### src/rtl/rlwe_pkg.sv
// Shared constants and types for the RLWE core front end.
package rlwe_pkg;
  localparam int WIDTH      = 64;
  localparam int MAX_SIZE   = 1024;
  localparam int ADDR_WIDTH = $clog2(MAX_SIZE);

  localparam int          OPC_W       = 6;
  localparam int          OPC_MSB     = WIDTH - 1;
  localparam int          OPC_LSB     = WIDTH - OPC_W;
  localparam logic [5:0]  OPCODE_HALT = 6'h3F;

  typedef enum logic [1:0] {
    IDLE  = 2'd0,
    RUN   = 2'd1,
    DRAIN = 2'd2,
    DONE  = 2'd3
  } fetch_state_e;
endpackage

### src/rtl/rlwe_fetch_buf.sv
// Two-entry synchronous FIFO holding {addr, data} of returned instruction words.
module rlwe_fetch_buf #(
  parameter int DW = 74
) (
  input  logic          clk,
  input  logic          rst_n,
  input  logic          i_clear,
  input  logic          i_push,
  input  logic [DW-1:0] i_data,
  input  logic          i_pop,
  output logic [DW-1:0] o_head,
  output logic [1:0]    o_count
);
  logic [1:0][DW-1:0] r_mem;
  logic               r_wr;
  logic               r_rd;
  logic [1:0]         r_cnt;

  always_ff @(posedge clk or negedge rst_n) begin
    if (!rst_n) begin
      r_mem <= '0;
      r_wr  <= 1'b0;
      r_rd  <= 1'b0;
      r_cnt <= 2'd0;
    end else if (i_clear) begin
      r_wr  <= 1'b0;
      r_rd  <= 1'b0;
      r_cnt <= 2'd0;
    end else begin
      if (i_push) begin
        r_mem[r_wr] <= i_data;
        r_wr        <= ~r_wr;
      end
      if (i_pop) r_rd <= ~r_rd;
      r_cnt <= r_cnt + {1'b0, i_push} - {1'b0, i_pop};
    end
  end

  assign o_head  = r_mem[r_rd];
  assign o_count = r_cnt;
endmodule

### src/rtl/rlwe_ifetch.sv
// Instruction fetch: streams words from the instruction SRAM to the decoder until HALT.
module rlwe_ifetch #(
  parameter int WIDTH      = rlwe_pkg::WIDTH,
  parameter int MAX_SIZE   = rlwe_pkg::MAX_SIZE,
  parameter int ADDR_WIDTH = $clog2(MAX_SIZE)
) (
  input  logic                  clk,
  input  logic                  rst_n,
  input  logic                  start,
  input  logic [ADDR_WIDTH-1:0] wr_ptr,
  output logic                  read_en,
  output logic [ADDR_WIDTH-1:0] read_addr,
  input  logic [WIDTH-1:0]      read_data,
  output logic                  instr_valid,
  input  logic                  instr_ready,
  output logic [WIDTH-1:0]      instr_data,
  output logic [ADDR_WIDTH-1:0] instr_addr,
  output logic                  busy,
  output logic                  done
);
  import rlwe_pkg::*;

  localparam int EW = ADDR_WIDTH + WIDTH;
  localparam logic [ADDR_WIDTH-1:0] PC_LAST = ADDR_WIDTH'(MAX_SIZE - 1);

  fetch_state_e          r_state, w_state_nxt;
  logic [ADDR_WIDTH-1:0] r_pc;
  logic                  r_fly;
  logic [ADDR_WIDTH-1:0] r_fly_addr;

  logic [1:0]            w_cnt;
  logic [EW-1:0]         w_head;
  logic                  w_start_ok, w_ret, w_ret_halt, w_head_halt;
  logic                  w_bypass, w_push, w_pop, w_issue, w_occ_ok;

  assign w_start_ok  = start && (r_state == IDLE || r_state == DONE);
  // A return is only live while running; anything landing in DRAIN/DONE trails HALT.
  assign w_ret       = r_fly && (r_state == RUN);
  assign w_ret_halt  = read_data[WIDTH-1 -: 6] == OPCODE_HALT;
  assign w_head_halt = w_head[WIDTH-1 -: 6] == OPCODE_HALT;
  assign w_bypass    = w_ret && (w_cnt == 2'd0);
  assign w_pop       = (w_cnt != 2'd0) && instr_ready;
  assign w_push      = w_ret && !(w_bypass && instr_ready);
  assign w_occ_ok    = ({1'b0, w_cnt} + {2'b00, r_fly}) < 3'd2;
  assign w_issue     = (r_state == RUN) && (r_pc != wr_ptr) && w_occ_ok;

  rlwe_fetch_buf #(.DW(EW)) u_buf (
    .clk     (clk),
    .rst_n   (rst_n),
    .i_clear (w_start_ok),
    .i_push  (w_push),
    .i_data  ({r_fly_addr, read_data}),
    .i_pop   (w_pop),
    .o_head  (w_head),
    .o_count (w_cnt)
  );

  always_comb begin
    w_state_nxt = r_state;
    unique case (r_state)
      IDLE, DONE: if (start) w_state_nxt = RUN;
      RUN:        if (w_ret && w_ret_halt)
                    w_state_nxt = (w_bypass && instr_ready) ? DONE : DRAIN;
      DRAIN:      if (w_pop && w_head_halt) w_state_nxt = DONE;
      default:    w_state_nxt = IDLE;
    endcase
  end

  always_ff @(posedge clk or negedge rst_n) begin
    if (!rst_n) begin
      r_state    <= IDLE;
      r_pc       <= '0;
      r_fly      <= 1'b0;
      r_fly_addr <= '0;
    end else begin
      r_state <= w_state_nxt;
      r_fly   <= w_issue;
      if (w_issue) r_fly_addr <= r_pc;
      if (w_start_ok)   r_pc <= '0;
      else if (w_issue) r_pc <= (r_pc == PC_LAST) ? '0 : r_pc + 1'b1;
    end
  end

  always_comb begin
    instr_valid = 1'b0;
    instr_data  = '0;
    instr_addr  = '0;
    if (w_cnt != 2'd0) begin
      instr_valid = 1'b1;
      {instr_addr, instr_data} = w_head;
    end else if (w_ret) begin
      instr_valid = 1'b1;
      instr_data  = read_data;
      instr_addr  = r_fly_addr;
    end
  end

  assign read_en   = w_issue;
  assign read_addr = r_pc;
  assign busy      = (r_state == RUN) || (r_state == DRAIN);
  assign done      = (r_state == DONE);
endmodule
### config.mk
export PLATFORM = ihp-sg13g2
export DESIGN_NAME = rlwe_ifetch
export DESIGN_NICKNAME = d
export VERILOG_FILES = /design/src/rtl/rlwe_pkg.sv /design/src/rtl/rlwe_fetch_buf.sv /design/src/rtl/rlwe_ifetch.sv
export SDC_FILE = /design/constraint.sdc
export NUM_CORES = 1
export LEC_CHECK = 0
export BUFFER_PORTS_ARGS = -buffer_cell sg13g2_buf_2
export CAP_MARGIN = 20
export CELL_PAD_IN_SITES_DETAIL_PLACEMENT = 0
export CELL_PAD_IN_SITES_GLOBAL_PLACEMENT = 1
export CORE_MARGIN = 35
export CORE_UTILIZATION = 50
export DETAILED_ROUTE_END_ITERATION = 6
export PLACE_DENSITY = 0.95
export SLEW_MARGIN = 10
export SYNTH_ARGS = -nofsm -noshare
export SYNTH_HDL_FRONTEND = slang
export SYNTH_SLANG_ARGS = --single-unit
export TNS_END_PERCENT = 1
### constraint.sdc
create_clock -name clk -period 2.3 [get_ports clk]
set_input_delay 0.23 -clock clk [delete_from_list [all_inputs] [get_ports clk]]
set_output_delay 0.23 -clock clk [all_outputs]
set_load 0.01 [all_outputs]
==> reports/qor.yml, run 1 <==
clock_tree:
  cts_tree: "built"
  cts_resized: 0
  h-tree-depth: 5
  postCtsSetupRepairBufs: 0
  path_clk_slew_ps: 30
  cts_sinks: 175
  ctsHoldBuffers: 0
  cts_inserted_buffers: 49
  root_buffer: "buf_8"
  cts_buffer_depth: 3
  insertion_delay_ps: 370
synthesis:
  syn_avg_cell_area_um2: 19.99
  syn_nets: 890
  yosysWarnings: 1
  ys_seq_area_share_pct: 52.82
  synth_seq_cells: 175
  netlist_instances: 812
  ys_types: 32
  ys.flop_type: "dfrbpq_1"
  netlist_area_um2: 16230
die:
  die_area_um2: 62590
  die_w_um: 250.2
  coreArea_um2: 31300
  initial_core_util_pct: 51.86
  tapCellCount: 0
  die_y_um: 250.2
  ios: 166
  num_rows: 46
sta:
  slew_viol_final: 0
  tns_ps: 0
  finalHoldViolations: 0
  setup-violations-final: 0
  fin_ws_ps: 293.9
  relSlewSlack_pct: 89.76
  max_freq_mhz: 498.5
  rsz0062_at_grt: "no"
  fin_skew_ps: 8.184
  worst_pin_slew_ps: 256.9
  post-route-period-util_pct: 87.22
  layout_min_cycle_time_ps: 2006
  drv_fanout: 1
grt:
  grt_use_metal2_pct: 19.21
  grt_max_degree: 17
  grt_pass1_wl_um: 51470
  gr-usage-all-layers_pct: 7.146
  busiest_layer: "Metal2"
  antenna_found_initial: 0
  use_metal4_pct: 0.1724
  grt_pass1_vias: 7021
  grt_overflow: 0
  metal3_usage_pct: 10.17
route:
  drt-wirelength-per-cell_um: 31.10
  remaining_drc_errors: 0
  dr.first_iter.drc_count: 433
  antenna_left: 0
  via_count: 6763
  viasPerCell: 6.159
  wl_um: 34140
  drt_first_pass_iters: 4
cells_and_area:
  final_cell_mix: "229 x a21oi_1, 175 x dfrbpq_1, 169 x buf_2"
  area_delta_synth_final_pct: 19.05
  n_antenna_cell: 0
  fin_nets: 1163
  num-fill-cells: 1554
  regArea_um2: 8573
  final_common_cell: "a21oi_1"
  fin_util_pct: 61.74
  drive_gt1_share_pct: 20.58
  multiInputGateArea_um2: 6610
job:
  maxCapViolations: 0
power_and_ir_drop:
  p_leak_uw: 0.8931
  powerDensity_nw_per_um2: 801.7
  vdd_drop_max_mv: 10.28
placement:
  port_buffers: 165
  gp_congestion: 0.5323
  pre_cts_ws_ps: 644.8
  post-dp-hpwl_um: 26830
worst_hold_path:
  hp-class: "input pin to register"
  hold_depth: 2
  hold_start: "start"
  min_delay_worst_endpoint: "u_buf.o_count[0]"
setup_path:
  path_class: "register to output port"
  cp-end-kind: "output port"
  critPathLaunchType: "register"
  required_ps: 2070
  r2r_cells: 6
  crit_path_max_incr_delay_ps: 260
  rrSetupSlack_ps: 660
  arrival_ps: 1780
  cp_slowest_cell: "dfrbpq_1"
  worstPathCellList: "nor2b_1, and2_1, buf_1, buf_1, a21oi_1, a21oi_1, buf_2"
  crit_path_max_fanout: 8
  r2r_start: "r_state[0]"
  critPathLaunch: "r_state[0]"
  timing.rr.end: "u_buf.r_mem[68]"
run_status:
  outcome: "complete, but fails checks"
  violations: "fanout limit"
==> kinds of logic (layout without fill, tap and decap cells) <==
logic type / Yosys count / after routing / share of synthesized area [%]
AND/OR/NAND/NOR: 135 / 135 / 7.869
AO/OA/AOI/OAI: 245 / 245 / 13.80
multiplexers: 160 / 160 / 17.89
XOR/XNOR: 13 / 13 / 1.163
buffers and inverters: 84 / 370 / 6.461
flip-flops: 175 / 175 / 52.82
==> where the power goes <==
group / internal, µW / total, µW / switching (µW)
clock network: 2080 / 3070 / 989
logic: 2880 / 5640 / 2760
registers: 6180 / 6780 / 598
total: 11100 / 15500 / 4350
==> worst max-delay path by stage <==
| stage | end | slack, ps |
|---|---|---|
| after global routing | instr_data[23] | 110 |
| final | instr_data[23] | 290 |
| after detailed placement | u_buf.r_mem[142] | 640 |
| after global placement | u_buf.r_mem[15] | 750 |
| after floorplan | read_en | 1030 |
| after CTS | instr_data[23] | 260 |
==> cells in the mapped netlist (2+ instances only) <==
master	number	area, µm²
buf_1	37	268.5
buf_4	11	159.7
mux2_1	160	2903
buf_16	6	272.2
nor3_1	3	27.22
xnor2_1	10	145.2
buf_8	7	165.1
a221oi_1	2	29.03
nand3_1	6	54.43
and2_1	6	54.43
dfrbpq_1	175	8573
or3_1	9	114.3
inv_1	7	38.10
nand2_1	11	79.83
nor2b_1	75	680.4
a21oi_1	229	2077
nor2_1	7	50.80
buf_2	16	145.2
xor2_1	3	43.55
nand4_1	9	97.98
o21ai_1	12	108.9
==> sequential cells by signal (all words and copies together), names as in the netlist <==
name           flops
r_fly              1
r_fly_addr        10
r_state            2
read_addr         10
u_buf.o_count      2
u_buf.r_mem      148
u_buf.r_rd         1
u_buf.r_wr         1
==> layout make-up <==
cell class,count,area share (%)
Timing Repair Buffer,299,13.02
Clock inverter,15,0.4225
Sequential cell,175,44.37
Inverter,7,0.1972
Multi-Input combinational cell,553,34.21
Clock buffer,49,7.784
==> layer usage <==
layer / wire [µm] / part of all wire [%]
Metal4: 707 / 2.1
Metal3: 13560 / 40
Metal5: 0 / 0
Metal2: 19880 / 58
==> worst max-delay path: cells and delay by family, from the launching register on <==
family	cells	cell delay [ps]
flops	1	260
simple gates	2	380
buf+inv	3	580
compound gates	2	180
==> stage by stage <==
step | total power (µW) | instances | hold WS, ps | area [µm²]
2_1_floorplan | 10650 | 812 | 296.7 | 16230
3_5_place_dp | 12470 | 1034 | 307.3 | 17740
4_1_cts | 15610 | 1098 | 38.97 | 19320
5_1_grt | 16340 | 1098 | 32.03 | 19320
3_3_place_gp | 12320 | 1032 | 305.7 | 17720
6_report | 15490 | 1098 | 51.82 | 19320
Power figures use the tool's default switching activity.
==> run 2, diff against run 1 <==
BUFFER_PORTS_ARGS = -buffer_cell sg13g2_buf_4   (was -buffer_cell sg13g2_buf_2)
HOLD_SLACK_MARGIN = 0.03   (was default)
==> reports/qor.yml, run 2 (synthesis results as in run 1) <==
power_and_ir_drop:
  power_uw: 16150
  p_leak_uw: 0.8518
  swShare_pct: 27.44
  vdd_drop_max_mv: 12.99
  clkPwrFrac_pct: 18.9
  seqPwrFrac_pct: 41.9
  powerDensity_nw_per_um2: 783.2
  switching_power_uw: 4432
  p_int_uw: 11720
  power_frac_comb_pct: 39.2
placement:
  post-dp-hpwl_um: 27020
  gp_congestion: 0.5287
  port_buffers: 165
  dpl-instance-area_um2: 18590
sta:
  relSlewSlack_pct: 90.47
  fin_skew_ps: 3.977
  slew_viol_final: 0
  max_freq_mhz: 494.6
  worst_pin_slew_ps: 239.1
  tns_ps: 0
  rsz0062_at_grt: "no"
  layout_min_cycle_time_ps: 2022
  drv_fanout: 1
  finalHoldViolations: 0
  timing.hold.ws_ps: 63.88
  post-route-period-util_pct: 87.90
  setup-violations-final: 0
route:
  via_count: 6866
  remaining_drc_errors: 0
  viasPerCell: 6.136
  dr.first_iter.drc_count: 370
  wl_um: 34740
  antenna_left: 0
  drt-wirelength-per-cell_um: 31.04
  drt_first_pass_iters: 4
grt:
  grt_overflow: 0
  antenna_found_initial: 0
  gr-usage-all-layers_pct: 7.207
  grt_pass1_vias: 7056
  grt_pass1_wl_um: 51670
  grt_max_degree: 17
die:
  initial_core_util_pct: 51.86
  die_area_um2: 62590
  die_y_um: 250.2
  coreArea_um2: 31300
  tapCellCount: 0
  die_w_um: 250.2
  ios: 166
  num_rows: 46
run_status:
  violations: "fanout limit"
  outcome: "complete, but fails checks"
clock_tree:
  insertion_delay_ps: 370
  cts_inserted_buffers: 49
  path_clk_slew_ps: 30
  root_buffer: "buf_8"
  cts_resized: 0
  h-tree-depth: 5
  cts_sinks: 175
  cts_buffer_depth: 3
  cts_tree: "built"
cells_and_area:
  final_cell_mix: "229 x a21oi_1, 175 x dfrbpq_1, 165 x buf_4"
  fin_nets: 1184
  largest_reg_flops: 148
  drive_gt1_share_pct: 20.46
  final_area_um2: 20620
  top_register: "u_buf.r_mem"
  area_delta_synth_final_pct: 27.03
  n_antenna_cell: 0
  final_common_cell: "a21oi_1"
setup_path:
  crit_path_max_fanout: 8
  r2r_start: "r_state[0]"
  critPathLaunchType: "register"
  path_class: "register to output port"
  timing.rr.end: "u_buf.r_mem[54]"
  cp_slowest_cell: "dfrbpq_1"
  crit_path_max_incr_delay_ps: 250
  required_ps: 2070
  worstPathCellList: "nor2b_1, and2_1, buf_1, buf_1, a21oi_1, a21oi_1, buf_4"
  arrival_ps: 1790
  rrSetupSlack_ps: 700
  cp-end-kind: "output port"
  r2r_cells: 6
worst_hold_path:
  min_delay_worst_endpoint: "u_buf.r_mem[115]"
  hp-class: "input pin to register"
  hold_start: "read_data[41]"
  hold_depth: 2
job:
  maxCapViolations: 0
## run 2: cell count changes in the layout (fill, tap and decap cells not counted), sizes merged
cell and delta:
dlygate4sd3 +27, buf -6
## run 2: stage by stage
step	utilization [%]	setup WS, ps	instances
finish	65.88	278.2	1119
CTS	64.52	240.2	1093
global placement	59.40	723.0	1028
global route	65.88	59.39	1119
floorplan	-	1033	812
detailed placement	59.40	657.2	1028
## run 2: metal layers
metal	global-route usage (%)	wire length, µm	vias up
Metal3	10.51	14160	101
Metal1	-	-	3632
Metal5	0	0	-
Metal4	0	541	0
Metal2	19.23	20040	3133
## run 2: worst max-delay path, delay by kind of cell, from the launching register on
kind	cells	cell delay (ps)
buffers and inverters	3	590
and+or+nand+nor	2	370
DFF	1	250
AOI/OAI and AO/OA	2	220
## run 2: area by class of cell
type,instances,area (µm²)
clock buffers,49,1504
clock inverters,15,81.65
fillers,1430,10680
inverters,7,38.10
multi-input cells,553,6610
flip-flops and latches,175,8573
repair buffers,320,3812
## run 2: worst max-delay path by stage
stage | start | endpoint | slack, ps | cells past startpoint
after global routing | r_state[0] | instr_data[22] | 60 | 7
after detailed placement | r_state[0] | instr_data[22] | 660 | 7
after floorplan | read_addr[0] | read_en | 1030 | 8
after global placement | r_state[0] | instr_data[27] | 720 | 7
after CTS | r_state[0] | instr_data[22] | 240 | 7
final | r_state[0] | instr_data[22] | 280 | 7
## run 2: power groups by stage
stage	combinational, µW	sequential [µW]	clock (µW)
final	6330	6770	3050
after global routing	6940	6890	3230
after CTS	6380	6770	3090
after detailed placement	6330	6790	0
after global placement	6200	6750	0
after floorplan	4090	6560	0
## run 2: what timing repair did
item                       in CTS  in global routing
setup buffers                   0                  0
hold buffers                    1                 26
setup endpoints to repair       0                  0
hold endpoints to repair        1                 33
==> run 3, diff against run 2 <==
ABC_AREA = 1   (was default)
CORE_UTILIZATION = 48   (was 50)
==> reports/qor.yml, run 3 <==
synthesis:
  syn_avg_cell_area_um2: 15.61
  synth_comb_area_leader: "simple AND/OR/NAND/NOR gates"
  ys_top_cells_by_area: "dfrbpq_1 52%, o21ai_1 13%, nand2b_1 7.9%"
  synth_seq_cells: 175
  ys_types: 29
  synthMostInstantiatedCell: "o21ai_1"
  ys.flop_type: "dfrbpq_1"
  netlist_area_um2: 16480
  synth_common_cells: "235 x o21ai_1, 178 x nand2_1, 175 x dfrbpq_1"
  synth-compound-area-share_pct: 13.55
  synth_top_area_share_pct: 52.01
  synth_xor_area_share_pct: 0.8807
  syn_nets: 1134
  synth-simple-area-share_pct: 23.32
  yosysTopAreaCell: "dfrbpq_1"
  yosysWarnings: 1
  synth_mux_area_share_pct: 0.1101
  ys_seq_area_share_pct: 52.01
  netlist_instances: 1056
run_status:
  outcome: "complete, but fails checks"
  violations: "fanout limit"
die:
  ios: 166
  num_rows: 48
  coreArea_um2: 33530
  die_y_um: 255.3
  die_w_um: 255.3
  tapCellCount: 0
  die_area_um2: 65180
  initial_core_util_pct: 49.16
sta:
  tns_ps: 0
  slew_viol_final: 0
  post-route-period-util_pct: 87.72
  worst_pin_slew_ps: 245.0
  fin_skew_ps: 6.304
  max_freq_mhz: 495.6
  setup-violations-final: 0
  layout_min_cycle_time_ps: 2018
  finalHoldViolations: 0
  rsz0062_at_grt: "no"
  fin_ws_ps: 282.4
  drv_fanout: 1
  relSlewSlack_pct: 90.23
clock_tree:
  cts_resized: 0
  path_clk_slew_ps: 30
  root_buffer: "buf_8"
  insertion_delay_ps: 380
  h-tree-depth: 5
  postCtsSetupRepairBufs: 0
  ctsHoldBuffers: 0
  cts_buffer_depth: 3
  cts_inserted_buffers: 49
  cts_tree: "built"
  cts_sinks: 175
power_and_ir_drop:
  vdd_drop_max_mv: 20.57
  powerDensity_nw_per_um2: 689.6
  power_uw: 13980
  p_leak_uw: 0.9834
cells_and_area:
  fin_util_pct: 60.47
  largest_reg_flops: 148
  top_register: "u_buf.r_mem"
  fin_nets: 1408
  final_cell_mix: "235 x o21ai_1, 178 x nand2_1, 175 x dfrbpq_1"
  n_antenna_cell: 0
  final_common_cell: "o21ai_1"
  instances_no_fill: 1343
  area_delta_synth_final_pct: 23.01
  drive_gt1_share_pct: 17.72
setup_path:
  cp_slowest_cell: "dfrbpq_1"
  crit_family: "buffers and inverters"
  arrival_ps: 1790
  worst-path-buf-inv: 6
  timing.rr.end: "u_buf.r_mem[122]"
  cp-end-kind: "output port"
  cpMostUsedCell: "buf_1"
  worstPathCellList: "nand2_2, inv_2, nand2_2, inv_2, nand2_1, buf_1, buf_1, buf_1, o21ai_1, buf_4"
  r2r_cells: 8
  endpoint: "instr_data[16]"
  crit_path_max_incr_delay_ps: 210
  rrSetupSlack_ps: 830
  critical_path_depth: 10
  r2r_start: "u_buf.o_count[0]"
  critPathLaunchType: "register"
  crit_path_max_fanout: 8
  critPathLaunch: "r_state[0]"
  path_class: "register to output port"
  required_ps: 2070
route:
  wl_um: 36010
  drt_first_pass_iters: 5
  viasPerCell: 5.795
  dr.first_iter.drc_count: 451
  remaining_drc_errors: 0
  drt-wirelength-per-cell_um: 26.81
  via_count: 7783
  antenna_left: 0
grt:
  grt_overflow: 0
  busiest_layer: "Metal2"
  grt_pass1_vias: 8086
  grt_use_metal2_pct: 17.83
  gr-usage-all-layers_pct: 7.216
  use_metal4_pct: 0
  grt_pass1_wl_um: 55070
  grt_max_degree: 17
  metal3_usage_pct: 11.64
  antenna_found_initial: 0
placement:
  pre_cts_ws_ps: 689.7
  dp_cells: 1279
  port_buffers: 165
  gp_congestion: 0.5206
  post-dp-hpwl_um: 28100
worst_hold_path:
  hp-class: "input pin to register"
job:
  maxCapViolations: 0
[run 3: cell count changes after synthesis, sizes merged, moves of 23 or more]
cell / previous run / this run
nand2b: 2 / 144
mux2: 160 / 1
inv: 7 / 96
nor2: 7 / 30
o21ai: 12 / 235
a21oi: 230 / 8
nor2b: 76 / 5
nand2: 12 / 182
nand3: 6 / 81
[run 3: through the flow]
step	area, µm²	hold WS, ps
after global routing	20270	35.39
final	20270	67.98
after floorplan	16480	264.5
after CTS	20270	42.29
after global placement	18690	274.5
after detailed placement	18690	278.7
[run 3: worst min-delay path by stage]
stage	to	cells after the start	slack (ps)	start
after floorplan	u_buf.r_mem[138]	2	260	u_buf.r_mem[138]
after global placement	u_buf.r_mem[27]	2	270	u_buf.r_mem[27]
after detailed placement	u_buf.r_mem[87]	2	280	u_buf.r_mem[87]
after CTS	u_buf.r_mem[8]	3	40	read_data[8]
after global routing	u_buf.r_mem[3]	3	40	read_data[3]
final	u_buf.r_mem[54]	3	70	read_data[54]
[run 3: worst min-delay path: stages]
cell	delay [ps]
buf_4	60
inv_1	50
o21ai_1	70
[run 3: layout make-up]
type                            instances  area [µm²]
Clock inverter                         15       81.65
Inverter                               96       544.3
Multi-Input combinational cell        715        6240
Fill cell                            1746       13260
Timing Repair Buffer                  293        3331
Clock buffer                           49        1504
Sequential cell                       175        8573
[run 3: routing by layer]
metal	share of wire (%)	routed length, µm
Metal4	2.1	742
Metal5	0.019	7
Metal3	44	15880
Metal2	54	19370
[run 3: cell families (layout without fill, tap and decap cells)]
family | Yosys count | after routing
AND/OR/NAND/NOR | 459 | 459
XOR/XNOR | 10 | 10
buffers and inverters | 166 | 453
flip-flops | 175 | 175
multiplexers | 1 | 1
AO/OA/AOI/OAI | 245 | 245
[run 3: power breakdown]
group	total, µW	switching [µW]	internal, µW
Sequential	6290	405	5890
Combinational	4600	2380	2220
Clock	3090	1000	2080
Total	14000	3790	10200
